$ cat src/rtl/harness_proto_pkg.sv
// Shared definitions for the simulation-harness command protocol.
//  - Command byte values sent on the byte channel
//  - Request op codes (3-bit) offered by the test sequencer
//  - Driver FSM state encoding
//  - op_to_cmd: maps a request op to its leading command byte
package harness_proto_pkg;

  localparam int unsigned OP_W   = 3;
  localparam int unsigned BYTE_W = 8;

  localparam logic [BYTE_W-1:0] CMD_SAMPLE  = 8'd104;
  localparam logic [BYTE_W-1:0] CMD_FINISH  = 8'd105;
  localparam logic [BYTE_W-1:0] CMD_RST_ON  = 8'd106;
  localparam logic [BYTE_W-1:0] CMD_RST_OFF = 8'd107;
  localparam logic [BYTE_W-1:0] CMD_STEP    = 8'd108;
  localparam logic [BYTE_W-1:0] CMD_LOAD    = 8'd109;

  typedef enum logic [OP_W-1:0] {
    OP_RST_ON  = 3'd0,
    OP_RST_OFF = 3'd1,
    OP_STEP    = 3'd2,
    OP_LOAD    = 3'd3,
    OP_SAMPLE  = 3'd4,
    OP_FINISH  = 3'd5
  } op_e;

  typedef enum logic [2:0] {
    ST_IDLE      = 3'd0,
    ST_SEND_CMD  = 3'd1,
    ST_SEND_DATA = 3'd2,
    ST_STEP      = 3'd3,
    ST_WAIT_RSP  = 3'd4,
    ST_DONE      = 3'd5
  } state_e;

  // Leading command byte for an op; unknown codes map to 0 and are
  // otherwise treated like a plain single-byte command.
  function automatic logic [BYTE_W-1:0] op_to_cmd(input op_e op);
    logic [BYTE_W-1:0] cmd;
    cmd = 8'd0;
    case (op)
      OP_RST_ON:  cmd = CMD_RST_ON;
      OP_RST_OFF: cmd = CMD_RST_OFF;
      OP_STEP:    cmd = CMD_STEP;
      OP_LOAD:    cmd = CMD_LOAD;
      OP_SAMPLE:  cmd = CMD_SAMPLE;
      OP_FINISH:  cmd = CMD_FINISH;
      default:    cmd = 8'd0;
    endcase
    return cmd;
  endfunction

endpackage

$ cat src/rtl/harness_rsp_assembler.sv
// Reassembles sampled-output reply bytes into an OUTPUT_SIZE vector.
// Bytes arrive word 0 first, little-endian within each word, so overall
// byte k lands on bits [8k+7:8k]; bits at or above OUTPUT_SIZE are dropped.
// Ports:
//  clk, rst      clock, asynchronous active-low reset
//  byte_valid_i  a reply byte is being accepted this cycle
//  byte_i        reply byte
//  clear_i       abandon a partial reply (counter back to byte 0)
//  done_c        combinational: this byte completes the reply
//  vec_c         combinational: assembled vector including this byte
module harness_rsp_assembler
  import harness_proto_pkg::*;
#(
  parameter int unsigned OUTPUT_SIZE = 32
) (
  input  logic                   clk,
  input  logic                   rst,
  input  logic                   byte_valid_i,
  input  logic [BYTE_W-1:0]      byte_i,
  input  logic                   clear_i,
  output logic                   done_c,
  output logic [OUTPUT_SIZE-1:0] vec_c
);

  localparam int unsigned OUTPUT_WORDS = (OUTPUT_SIZE + 31) / 32;
  localparam int unsigned NBYTES       = OUTPUT_WORDS * 4;
  localparam int unsigned CNT_W        = $clog2(NBYTES);
  localparam int unsigned IDX_W        = (OUTPUT_SIZE > 1) ? $clog2(OUTPUT_SIZE) : 1;

  logic [CNT_W-1:0]       cnt_q, cnt_d;
  logic [OUTPUT_SIZE-1:0] buf_q, buf_d;

  // Byte placement and reply-length counting.
  always_comb begin
    cnt_d  = cnt_q;
    buf_d  = buf_q;
    done_c = 1'b0;
    if (clear_i) begin
      cnt_d = '0;
    end else if (byte_valid_i) begin
      for (int unsigned b = 0; b < BYTE_W; b++) begin
        if (32'(cnt_q) * 32'd8 + b < OUTPUT_SIZE) begin
          buf_d[IDX_W'(32'(cnt_q) * 32'd8 + b)] = byte_i[3'(b)];
        end
      end
      if (cnt_q == CNT_W'(NBYTES - 1)) begin
        cnt_d  = '0;
        done_c = 1'b1;
      end else begin
        cnt_d = cnt_q + CNT_W'(1);
      end
    end
  end

  assign vec_c = buf_d;

  always_ff @(posedge clk or negedge rst) begin
    if (!rst) begin
      cnt_q <= '0;
      buf_q <= '0;
    end else begin
      cnt_q <= cnt_d;
      buf_q <= buf_d;
    end
  end

endmodule

$ cat src/rtl/harness_cmd_driver.sv
// Host-side driver for the byte-oriented simulation-harness command protocol.
// Turns sequencer requests into command byte streams and reassembles
// sampled-output replies.
// Ports:
//  clk, rst                         clock, asynchronous active-low reset
//  req_valid/req_ready              request handshake
//  req_op, req_data, req_count      op code, LOAD payload, STEP period count
//  tx_valid/tx_ready/tx_data        outgoing command byte stream
//  rx_valid/rx_ready/rx_data        incoming reply byte stream
//  rsp_valid, rsp_data              one-cycle pulse with a complete sample
//  err                              sticky protocol error (reset clears)
// Build option: define HARNESS_DRV_TIMEOUT_EN to add a reply watchdog of
// TIMEOUT_CYCLES idle cycles in WAIT_RSP.
module harness_cmd_driver
  import harness_proto_pkg::*;
#(
  parameter int unsigned INPUT_SIZE     = 32,
  parameter int unsigned OUTPUT_SIZE    = 32,
  parameter int unsigned TIMEOUT_CYCLES = 1024
) (
  input  logic                   clk,
  input  logic                   rst,
  input  logic                   req_valid,
  output logic                   req_ready,
  input  logic [OP_W-1:0]        req_op,
  input  logic [INPUT_SIZE-1:0]  req_data,
  input  logic [15:0]            req_count,
  output logic                   tx_valid,
  input  logic                   tx_ready,
  output logic [BYTE_W-1:0]      tx_data,
  input  logic                   rx_valid,
  output logic                   rx_ready,
  input  logic [BYTE_W-1:0]      rx_data,
  output logic                   rsp_valid,
  output logic [OUTPUT_SIZE-1:0] rsp_data,
  output logic                   err
);

  localparam int unsigned INPUT_BYTES = (INPUT_SIZE + 7) / 8;
  localparam int unsigned DATA_W      = INPUT_BYTES * 8;

  state_e                 state_q, state_d;
  op_e                    op_q, op_d;
  logic [DATA_W-1:0]      data_q, data_d;
  logic [15:0]            count_q, count_d;
  logic                   req_ready_q, req_ready_d;
  logic                   tx_valid_q, tx_valid_d;
  logic [BYTE_W-1:0]      tx_data_q, tx_data_d;
  logic                   rx_ready_q, rx_ready_d;
  logic                   rsp_valid_q, rsp_valid_d;
  logic [OUTPUT_SIZE-1:0] rsp_data_q, rsp_data_d;
  logic                   err_q, err_d;

  logic                   tx_hs_c, rx_hs_c;
  logic                   asm_valid_c, asm_clear_c, asm_done_c;
  logic [OUTPUT_SIZE-1:0] asm_vec_c;
  op_e                    req_op_c;

`ifdef HARNESS_DRV_TIMEOUT_EN
  localparam int unsigned TMO_W = $clog2(TIMEOUT_CYCLES + 1);
  logic [TMO_W-1:0] tmo_q, tmo_d;
`endif

  assign tx_hs_c  = tx_valid_q & tx_ready;
  assign rx_hs_c  = rx_valid & rx_ready_q;
  assign req_op_c = op_e'(req_op);

  harness_rsp_assembler #(
    .OUTPUT_SIZE (OUTPUT_SIZE)
  ) u_asm (
    .clk          (clk),
    .rst          (rst),
    .byte_valid_i (asm_valid_c),
    .byte_i       (rx_data),
    .clear_i      (asm_clear_c),
    .done_c       (asm_done_c),
    .vec_c        (asm_vec_c)
  );

  // Next-state and next-output logic; every output is registered below.
  always_comb begin
    state_d     = state_q;
    op_d        = op_q;
    data_d      = data_q;
    count_d     = count_q;
    req_ready_d = 1'b0;
    tx_valid_d  = tx_valid_q;
    tx_data_d   = tx_data_q;
    rx_ready_d  = 1'b1;
    rsp_valid_d = 1'b0;
    rsp_data_d  = rsp_data_q;
    err_d       = err_q;
    asm_valid_c = 1'b0;
    asm_clear_c = 1'b0;
`ifdef HARNESS_DRV_TIMEOUT_EN
    tmo_d       = '0;
`endif

    // Reply bytes are always drained; outside WAIT_RSP they are protocol errors.
    if (rx_hs_c && (state_q != ST_WAIT_RSP)) begin
      err_d = 1'b1;
    end

    case (state_q)
      ST_IDLE: begin
        req_ready_d = 1'b1;
        if (req_valid && req_ready_q) begin
          req_ready_d = 1'b0;
          op_d        = req_op_c;
          data_d      = DATA_W'(req_data);
          count_d     = req_count;
          if (req_op_c == OP_STEP) begin
            // A zero count leaves tx idle; STEP then falls straight back to IDLE.
            state_d    = ST_STEP;
            tx_valid_d = (req_count != 16'd0);
            tx_data_d  = CMD_STEP;
          end else begin
            state_d    = ST_SEND_CMD;
            tx_valid_d = 1'b1;
            tx_data_d  = op_to_cmd(req_op_c);
          end
        end
      end

      ST_STEP: begin
        if (count_q == 16'd0) begin
          state_d     = ST_IDLE;
          req_ready_d = 1'b1;
          tx_valid_d  = 1'b0;
        end else if (tx_hs_c) begin
          count_d = count_q - 16'd1;
          if (count_q == 16'd1) begin
            state_d     = ST_IDLE;
            req_ready_d = 1'b1;
            tx_valid_d  = 1'b0;
          end
        end
      end

      ST_SEND_CMD: begin
        if (tx_hs_c) begin
          case (op_q)
            OP_LOAD: begin
              state_d   = ST_SEND_DATA;
              tx_data_d = data_q[DATA_W-1 -: BYTE_W];
              data_d    = data_q << BYTE_W;
              count_d   = 16'(INPUT_BYTES);
            end
            OP_SAMPLE: begin
              state_d    = ST_WAIT_RSP;
              tx_valid_d = 1'b0;
            end
            OP_FINISH: begin
              state_d    = ST_DONE;
              tx_valid_d = 1'b0;
            end
            default: begin
              state_d     = ST_IDLE;
              req_ready_d = 1'b1;
              tx_valid_d  = 1'b0;
            end
          endcase
        end
      end

      // count_q holds payload bytes still owed, including the one on tx_data.
      ST_SEND_DATA: begin
        if (tx_hs_c) begin
          if (count_q == 16'd1) begin
            state_d     = ST_IDLE;
            req_ready_d = 1'b1;
            tx_valid_d  = 1'b0;
          end else begin
            tx_data_d = data_q[DATA_W-1 -: BYTE_W];
            data_d    = data_q << BYTE_W;
            count_d   = count_q - 16'd1;
          end
        end
      end

      ST_WAIT_RSP: begin
        asm_valid_c = rx_hs_c;
        if (asm_done_c) begin
          state_d     = ST_IDLE;
          req_ready_d = 1'b1;
          rsp_valid_d = 1'b1;
          rsp_data_d  = asm_vec_c;
        end
`ifdef HARNESS_DRV_TIMEOUT_EN
        else if (!rx_hs_c) begin
          if (tmo_q == TMO_W'(TIMEOUT_CYCLES - 1)) begin
            state_d     = ST_IDLE;
            req_ready_d = 1'b1;
            err_d       = 1'b1;
            asm_clear_c = 1'b1;
          end else begin
            tmo_d = tmo_q + TMO_W'(1);
          end
        end
`endif
      end

      ST_DONE: begin
        req_ready_d = 1'b0;
      end

      default: begin
        state_d = ST_IDLE;
      end
    endcase
  end

  always_ff @(posedge clk or negedge rst) begin
    if (!rst) begin
      state_q     <= ST_IDLE;
      op_q        <= OP_RST_ON;
      data_q      <= '0;
      count_q     <= '0;
      req_ready_q <= 1'b0;
      tx_valid_q  <= 1'b0;
      tx_data_q   <= '0;
      rx_ready_q  <= 1'b0;
      rsp_valid_q <= 1'b0;
      rsp_data_q  <= '0;
      err_q       <= 1'b0;
    end else begin
      state_q     <= state_d;
      op_q        <= op_d;
      data_q      <= data_d;
      count_q     <= count_d;
      req_ready_q <= req_ready_d;
      tx_valid_q  <= tx_valid_d;
      tx_data_q   <= tx_data_d;
      rx_ready_q  <= rx_ready_d;
      rsp_valid_q <= rsp_valid_d;
      rsp_data_q  <= rsp_data_d;
      err_q       <= err_d;
    end
  end

`ifdef HARNESS_DRV_TIMEOUT_EN
  always_ff @(posedge clk or negedge rst) begin
    if (!rst) begin
      tmo_q <= '0;
    end else begin
      tmo_q <= tmo_d;
    end
  end
`endif

  assign req_ready = req_ready_q;
  assign tx_valid  = tx_valid_q;
  assign tx_data   = tx_data_q;
  assign rx_ready  = rx_ready_q;
  assign rsp_valid = rsp_valid_q;
  assign rsp_data  = rsp_data_q;
  assign err       = err_q;

endmodule

$ cat config.mk
export PLATFORM = ihp-sg13g2
export DESIGN_NAME = harness_cmd_driver
export DESIGN_NICKNAME = d
export VERILOG_FILES = /design/src/rtl/harness_proto_pkg.sv /design/src/rtl/harness_rsp_assembler.sv /design/src/rtl/harness_cmd_driver.sv
export SDC_FILE = /design/constraint.sdc
export NUM_CORES = 1
export LEC_CHECK = 0
export BUFFER_PORTS_ARGS = -buffer_cell sg13g2_buf_4
export CAP_MARGIN = 10
export CORE_MARGIN = 20
export CORE_UTILIZATION = 35
export DETAILED_ROUTE_END_ITERATION = 7
export PLACE_DENSITY = 0.58
export SYNTH_ARGS = -nofsm -noshare
export SYNTH_HDL_FRONTEND = slang
export SYNTH_SLANG_ARGS = --single-unit
$ cat constraint.sdc
create_clock -name clk -period 1.45 [get_ports clk]
set_clock_uncertainty 0.2 [all_clocks]
set_input_delay 0.0725 -clock clk [delete_from_list [all_inputs] [get_ports clk]]
set_output_delay 0.0725 -clock clk [all_outputs]
set_load 0.02 [all_outputs]
==> results of run 1 <==
Yosys cell counts, types with 8 or more instances:
cell type / count
sg13g2_dfrbpq_1: 125
sg13g2_nor2_1: 14
sg13g2_nand4_1: 8
sg13g2_and2_1: 9
sg13g2_nand2b_1: 11
sg13g2_o21ai_1: 26
sg13g2_buf_2: 11
sg13g2_buf_1: 21
sg13g2_a22oi_1: 10
sg13g2_inv_1: 16
sg13g2_a21oi_1: 12
sg13g2_a21o_1: 17
sg13g2_or2_1: 10
sg13g2_nand2_1: 20
sg13g2_nand3_1: 17
sg13g2_mux2_1: 125
sg13g2_nor3_1: 8
through the flow:
| step | utilization [%] | instances | total power (W) | TNS, ps |
|---|---|---|---|---|
| 2_1_floorplan | - | 513 | 0.00943 | -3850 |
| 3_3_place_gp | 43.2 | 699 | 0.0107 | -613 |
| 3_5_place_dp | 43.2 | 699 | 0.0108 | -1990 |
| 4_1_cts | 51.8 | 820 | 0.0156 | -912 |
| 5_1_grt | 52.6 | 822 | 0.0163 | -5880 |
| 6_report | 52.6 | 822 | 0.0156 | -1120 |
cell type report:
| cell class | count | area (sq um) |
|---|---|---|
| repair buffers | 296 | 4060 |
| clock inverters | 3 | 16.3 |
| flip-flops and latches | 125 | 6130 |
| inverters | 16 | 87.1 |
| multi-input cells | 332 | 4400 |
| clock buffers | 49 | 1500 |
| fillers | 1643 | 14600 |
| tie cells | 1 | 7.26 |
registers in the layout (all words and copies together) (netlist names):
register,cells
count_q,16
tx_valid,1
tx_data,8
req_ready,1
err,1
rsp_data,32
data_q,32
u_asm.buf_q,24
op_q,3
rsp_valid,1
rx_ready,1
state_q,3
u_asm.cnt_q,2
where the power goes:
group | internal, W | switching, W | total, W
Combinational | 0.00275 | 0.00182 | 0.00457
Sequential | 0.00612 | 0.000407 | 0.00652
Clock | 0.00327 | 0.00128 | 0.00455
Total | 0.0121 | 0.00351 | 0.0156
worst max-delay path, delay by kind of cell (launching register included):
| kind | cells | cell delay, ps |
|---|---|---|
| buf+inv | 1 | 130 |
| flops | 1 | 170 |
| simple gates | 4 | 800 |
| compound gates | 1 | 80 |
routing by layer:
metal,up-vias,global-route usage [%]
Metal4,0,0.139
Metal1,2560,-
Metal5,-,0
Metal2,2153,15.6
Metal3,70,11.3
how the worst min path moves through the flow:
stage	cells after the start	slack (ps)	to	startpoint
floorplan	0	-30	count_q[0]$_DFFE_PN0P_	rst
global placement	2	80	rsp_data[25]$_DFFE_PN0P_	rx_data[1]
detailed placement	2	80	rsp_data[24]$_DFFE_PN0P_	rx_data[0]
CTS	3	70	u_asm.buf_q[19]$_DFF_PN0_	rx_data[3]
global route	3	70	u_asm.buf_q[6]$_DFF_PN0_	rx_data[6]
finish	3	100	u_asm.buf_q[7]$_DFF_PN0_	rx_data[7]
cells in the final DEF, fill, tap and decap left out, drive strengths merged:
cell type    count
and4             1
and3             6
xnor2            2
and2             9
a21oi           12
nor4            10
or2             10
nand3b           7
nand2b          11
tiehi            1
a221oi           3
nand2           21
o21ai           26
nor2            15
nor2b            3
mux2           125
a21o            17
a22oi           10
or3              3
dfrbpq         125
nor3             9
buf            282
or4              7
inv             19
dlygate4sd3     63
nand4            8
nand3           17
logic make-up (layout without fill, tap and decap cells):
kind of cell / after synthesis / after routing / synth area share [%]
and+or+nand+nor: 137 / 137 / 12.3
buffers and inverters: 55 / 364 / 4.83
AOI/OAI and AO/OA: 68 / 68 / 6.46
other: 1 / 1 / 0.0658
DFF: 125 / 125 / 55.5
muxes: 125 / 125 / 20.6
xor gates and xnor gates: 2 / 2 / 0.263
timing repair:
action,CTS,global route
pin swaps,8,12
endpoints found under the hold margin,130,0
gates resized for setup,9,23
hold buffers,63,0
setup endpoints to repair,54,97
setup buffers,6,8
==> summary by stage, run 1 <==
Timing
The final number of setup-violating endpoints is 56. For the pin with the worst max-slew slack, the measured transition is approximately 250 ps. The minimum setup slack in the final design is -53.7 ps. The final critical path time including I/O delays and setup is 1500 ps. The worst path uses 104% of the clock period. The total count of hold-check failures in the final report is 0. The worst relative slew slack is 89.9%.

Derived from the worst setup path, the maximum achievable clock frequency is between 600 and 700 MHz. The number of max-slew violations in the final report is 0. The final hold slack is 98.6 ps. The number of max-fanout violations in the final report is 1.

Setup repair after global routing could not meet its margin everywhere.

Run status
The flow ran to the end, but the final reports show violations. The checks that failed: fanout limit, setup timing.

Place
The placed instance area is 13300 sq um. At the end of routability-driven placement, the weighted congestion stood at approximately 0.55. The half-perimeter wire length after detailed placement is ~18000 um. The post-place setup slack is -63.9 ps. The number of buffers added on ports is approximately 110.

Detailed routing
The DRC violation count after routing is 0. Summed over all layers, the routed wires come to approximately 24000 um. The total number of vias is 4783. After detailed routing, the Metal3 layer carries 10900 um of wire. Routed signal wires occupy layers up through Metal4. The remaining number of nets flagged by the antenna check after routing is 0. The count of routing violations after the opening detailed-route iteration is 198. The pre-antenna-repair detailed-routing pass consisted of 4 iterations.

The post-route Metal2 wirelength is 12300 um. Dividing the detail-routed wire length by the instance count gives 28.7 um. The wire length on Metal4 is 364 um. Dividing the detail-routed via count by the number of cells gives approximately 5.8.

Critical path
The data arrival time of the critical path is about 1500 ps. The worst setup path is of the register to register kind. The nature of the critical path startpoint is a register. The endpoint of the most critical register-to-register path is count_q[14]$_DFFE_PN0P_. Walking the worst path, the cells encountered are or4_1, or3_1, or4_1, buf_4, and3_1, o21ai_1. The path depth of the worst reg2reg path is 6.

The critical path capture point type is a register. Across all register-to-register paths, the minimum setup slack is -50 ps. The worst register-to-register path begins at count_q[9]$_DFFE_PN0P_. The required time of the critical path is about 1500 ps. In this design, the stage delay of the slowest critical-path cell is 280 ps. Counting stages on the worst path, the most repeated cell is sg13g2_or4_1. The slowest stage of the critical path is the sg13g2_or4_1 cell.

Tracing the worst setup path back leads to its startpoint at count_q[9]$_DFFE_PN0P_. The capturing instance or port of the critical path is count_q[14]$_DFFE_PN0P_. The largest driver fanout on the critical path is 7.

Floorplan
The die area is 47300 sq um. Measured along the y axis, the die boundary spans 218 um. The die width is 218 um. The total number of tap cells is 0. The floorplan step defined a core boundary enclosing 30800 sq um.

In this run the count of I/O pins placed on the die edge is 109. The number of placement rows is 46. The initial cell density of the core is 35.8%.

Yosys
The net count after synthesis is 577. The largest area contributor in the synthesized netlist is sg13g2_dfrbpq_1. For this run, the number of Yosys warnings is 1.

After synthesis the netlist holds a flip-flop and latch count of around 130. The area share of the largest cell type after synthesis is about 56%. Sequential elements use 55.5% of the synthesized area. After synthesis the cells add up to 11000 sq um. The average size of a mapped cell is ~22 sq um. The count of cell types in the netlist is 33.

By area the synthesized netlist is led by sg13g2_dfrbpq_1 56%, sg13g2_mux2_1 21%, sg13g2_o21ai_1 2.1%, sg13g2_a21o_1 2.0%, sg13g2_nand3_1 1.4%. The prevailing post-synth register cell is sg13g2_dfrbpq_1. The synthesized instance count is 513.

Global route
For this run the aggregate overflow at the end of global routing stands at 0. The initial antenna violation count is 0. The first global-routing pass estimated 36500 um of wire. Entering global routing, the biggest net connects 17 pins. For this run, the total global-route usage over all layers was measured as about 6.6%. The via count of the first global-routing pass is 5341.

Clocking
After clock tree synthesis, the clock-pin slew on the worst setup and hold paths is 20 ps. The longest clock path from root to sink contains 3 buffers. The clock root buffer is sg13g2_buf_8. The H-tree depth reported by CTS is 5.

Clock tree synthesis inserted a total of 49 buffers. The clock net sink count is between 100 and 150. TritonCTS built the clock tree. The clock reaches the later pin of the worst-skew pair after 370 ps.

Power
Power spread over the standard cell area amounts to 966 nW/um^2. The worst ir drop on vdd is 10000 uV. In this run the static leakage power is around 1100 nW.

Job
The max-cap check violation count is 0.

Cells and area
The layout overhead on the synthesized area is 46.8%. The final layout contains around 900 nets. The number of diodes is 0. The share of cells above drive strength 1 is about a quarter.

The area of all placed cells without fillers is 16200 sq um.

Min path
The path class of the lowest-slack min-delay path is primary input to register.
Note: power is estimated with default switching activity, not from simulation.
==> inputs of run 2 (changes only) <==
- CELL_PAD_IN_SITES_DETAIL_PLACEMENT: default -> 0
- CELL_PAD_IN_SITES_GLOBAL_PLACEMENT: default -> 1
- PLACE_DENSITY: 0.58 -> 0.67
- SKIP_LAST_GASP: default -> 1
- SLEW_MARGIN: default -> 30
==> summary by stage, run 2 (synthesis gave the netlist of run 1 again) <==
Run status
Status: finished, violations left (unchanged). Violated checks: fanout limit, setup timing (unchanged).

Global route
The global-route usage over all layers was 6.57% (was 6.64%). The maximum number of pins on one net before global-route repair is 17 (unchanged). The via count of the first global-routing pass is 5490 (was 5341).

The initial antenna violation count is 0 (unchanged). The leftover overflow at the end of global routing was 0 (unchanged). The wire length of the first global-routing pass is 36400 um (was 36500 um).

Timing
The actual slew at the worst max-slew pin was 238 ps (was 254 ps). The final critical path time including I/O delays and setup is 1520 ps (was 1500 ps). The total count of hold-check failures in the final report is 0 (unchanged). The fmax is 657 MHz (was 665 MHz). The final hold slack is 95.9 ps (was 98.6 ps).

The number of max-slew violations in the final report is 0 (unchanged). The final number of setup-violating endpoints is 56 (unchanged). The worst relative slew slack came to 90.5% (was 89.9%).

The final critical-path share of the clock period was 105% (was 104%). Unrepaired setup endpoints after global routing: yes (unchanged). The number of max-fanout violations in the final report is 1 (unchanged). The minimum setup slack in the final design came to -71.5 ps (was -53.7 ps).

Floorplan
The die area is 47300 sq um (unchanged). The die width is 218 um (unchanged). The initial cell density of the core came to 35.8% (unchanged). The placeable core region came to 30800 sq um (unchanged). The I/O pin count is 109 (unchanged).

The number of placement rows came to 46 (unchanged). The vertical die dimension is 218 um (unchanged). The total number of tap cells is 0 (unchanged).

Critical path
The nature of the critical path startpoint is a register (unchanged). The critical path capture point type is a register (unchanged). The endpoint of the most critical register-to-register path was data_q[3]$_DFFE_PN0P_ (was count_q[14]$_DFFE_PN0P_). The data arrival time of the critical path was 1570 ps (was 1540 ps). The required time of the critical path came to 1490 ps (was 1480 ps). The type of the worst setup path is register to register (unchanged). The start of the worst register-to-register path is count_q[9]$_DFFE_PN0P_ (unchanged). The path depth of the worst reg2reg path is 7 (was 6). The worst reg-to-reg setup slack came to -70 ps (was -50 ps). The largest driver fanout on the critical path is 8 (was 7).

The timing startpoint of the critical path is count_q[9]$_DFFE_PN0P_ (unchanged). The capturing instance or port of the critical path is data_q[3]$_DFFE_PN0P_ (was count_q[14]$_DFFE_PN0P_).

Power
The power density of the placed cells is 980 nW/um^2 (was 966 nW/um^2). The relative contribution of the clock network to total power is 28.3% (was 29.1%). The total net switching power is 0.00361 W (was 0.00351 W).

The fraction of power consumed by sequential logic came to 40.5% (was 41.7%). The combinational cell fraction of total power was 31.2% (was 29.2%). The proportion of total power due to net switching came to 22.4% (about the same).

The internal power component came to 0.0125 W (was 0.0121 W). The worst ir drop on vdd is 23500 uV (was 10000 uV). The total power is 0.0161 W (was 0.0156 W). The static leakage is 1070 nW (about the same).

Detailed routing
The total number of vias is 4884 (was 4783). The average vias per placed instance is 5.79 (was 5.82). The count of routing violations after the opening detailed-route iteration was 197 (was 198). The wire length on Metal4 is 205 um (was 364 um). The count of TritonRoute iterations in the first routing pass is 4 (unchanged). The routed wirelength normalized by instance count came to 27.8 um (was 28.7 um). The post-route Metal2 wirelength is 12200 um (was 12300 um). The remaining number of nets flagged by the antenna check after routing came to 0 (unchanged). The DRC violation count after routing is 0 (unchanged). The sum of routed wire length over all layers came to 23500 um (was 23600 um). The routed length on Metal3 is 11100 um (was 10900 um).

Cells and area
The number of diodes is 0 (unchanged). The layout overhead on the synthesized area is 49.1% (was 46.8%). The final core utilization came to 53.4% (was 52.6%). The commonest non-fill, non-tap cell in the layout is sg13g2_mux2_1 (unchanged). The final layout net count came to 907 (was 885). The total of fill cells in the finished design was 1599 (was 1643). Most frequent cells in the layout: 125 x sg13g2_mux2_1, 120 x sg13g2_dfrbpq_1, 115 x sg13g2_buf_4 (was 125 x sg13g2_mux2_1, 123 x sg13g2_dfrbpq_1, 113 x sg13g2_buf_4). The area of all placed cells without fillers is 16500 sq um (was 16200 sq um). The share of cells above drive strength 1 is 27.4% (was 26.3%).

Clocking
The H-tree depth reported by CTS is 5 (unchanged). The clock network latency to the later pin of the worst-skew pair is 360 ps (was 370 ps). The TritonCTS clock tree is built (unchanged). The clock root buffer was sg13g2_buf_8 (unchanged). The clock net sink count is 125 (unchanged). The number of buffers inserted during clock tree synthesis came to 49 (unchanged). The maximum buffer depth of the clock tree is 3 (unchanged).

The register clock-pin slew on the reported worst setup and hold paths is 30 ps (was 20 ps).

Place
The placed instance area is 13400 sq um (was 13300 sq um). The half-perimeter wire length after detailed placement is 17700 um (was 17900 um). The post-place setup slack is -129 ps (was -63.9 ps). The final RePlAce weighted congestion was 0.548 (was 0.546). The number of buffers added on ports is 108 (unchanged).

Min path
The path class of the lowest-slack min-delay path was primary input to register (unchanged).

Job
The max-cap check violation count is 0 (unchanged).
-- run 2: changes by cell type in the layout (fill, tap and decap cells not counted), moves of 2 or more --
| cell | delta |
|---|---|
| sg13g2_buf_1 | +12 |
| sg13g2_buf_8 | +6 |
| sg13g2_buf_2 | +3 |
| sg13g2_dfrbpq_1 | -3 |
| sg13g2_dfrbpq_2 | +3 |
| sg13g2_buf_4 | +2 |
-- run 2: power by group through the flow --
stage,logic (W),registers [W],clock network [W]
6_report,0.00503,0.00653,0.00457
5_1_grt,0.00539,0.00662,0.00481
4_1_cts,0.00477,0.00653,0.00462
3_5_place_dp,0.00433,0.00656,0
3_3_place_gp,0.00429,0.00653,0
2_1_floorplan,0.00295,0.00648,0
-- run 2: stage by stage --
stage	setup TNS (ps)	instances
final	-2920	844
after global routing	-6960	844
after CTS	-1780	837
after detailed placement	-3230	709
after global placement	-1260	708
after floorplan	-3850	513
-- run 2: cell type report --
| cell class | count | area [sq um] | share of cell area (%) |
|---|---|---|---|
| flip-flops and latches | 125 | 6130 | 37.3 |
| multi-input cells | 332 | 4410 | 26.8 |
| repair buffers | 318 | 4290 | 26.1 |
| clock buffers | 49 | 1500 | 9.14 |
| inverters | 16 | 87.1 | 0.529 |
| clock inverters | 3 | 16.3 | 0.0992 |
| tie cells | 1 | 7.26 | 0.0441 |
-- run 2: worst min path at each step --
stage	end	slack (ps)	startpoint	depth (start not counted)
2_1_floorplan	count_q[0]$_DFFE_PN0P_	-30	rst	0
3_3_place_gp	rsp_data[27]$_DFFE_PN0P_	80	rx_data[3]	2
3_5_place_dp	u_asm.buf_q[9]$_DFF_PN0_	80	rx_data[1]	2
4_1_cts	rsp_data[29]$_DFFE_PN0P_	70	rx_data[5]	3
5_1_grt	rsp_data[25]$_DFFE_PN0P_	80	rx_data[1]	3
6_report	rsp_data[29]$_DFFE_PN0P_	100	rx_data[5]	3
-- run 2: layer usage --
metal	GRT usage [%]	vias to the layer above	part of all wire [%]
Metal1	-	2602	-
Metal4	0	0	0.87
Metal2	15.4	2232	52
Metal5	0	-	0
Metal3	11.3	50	47
-- run 2: what timing repair did --
| action | 4_1_cts | 5_1_grt |
|---|---|---|
| setup buffers | 16 | 9 |
| hold endpoints to repair | 122 | 0 |
| cloned | 0 | 0 |
| pin swaps | 12 | 12 |
| gates resized for setup | 26 | 15 |
| hold buffers | 63 | 0 |
| endpoints found under the setup margin | 59 | 68 |
-- run 2: worst max-delay path: stages (launching register included) --
cell,delay (ps)
sg13g2_dfrbpq_1,170
sg13g2_or4_1,240
sg13g2_nor3_2,120
sg13g2_nand4_1,150
sg13g2_a21o_2,220
sg13g2_buf_16,100
sg13g2_buf_16,80
sg13g2_mux2_1,130
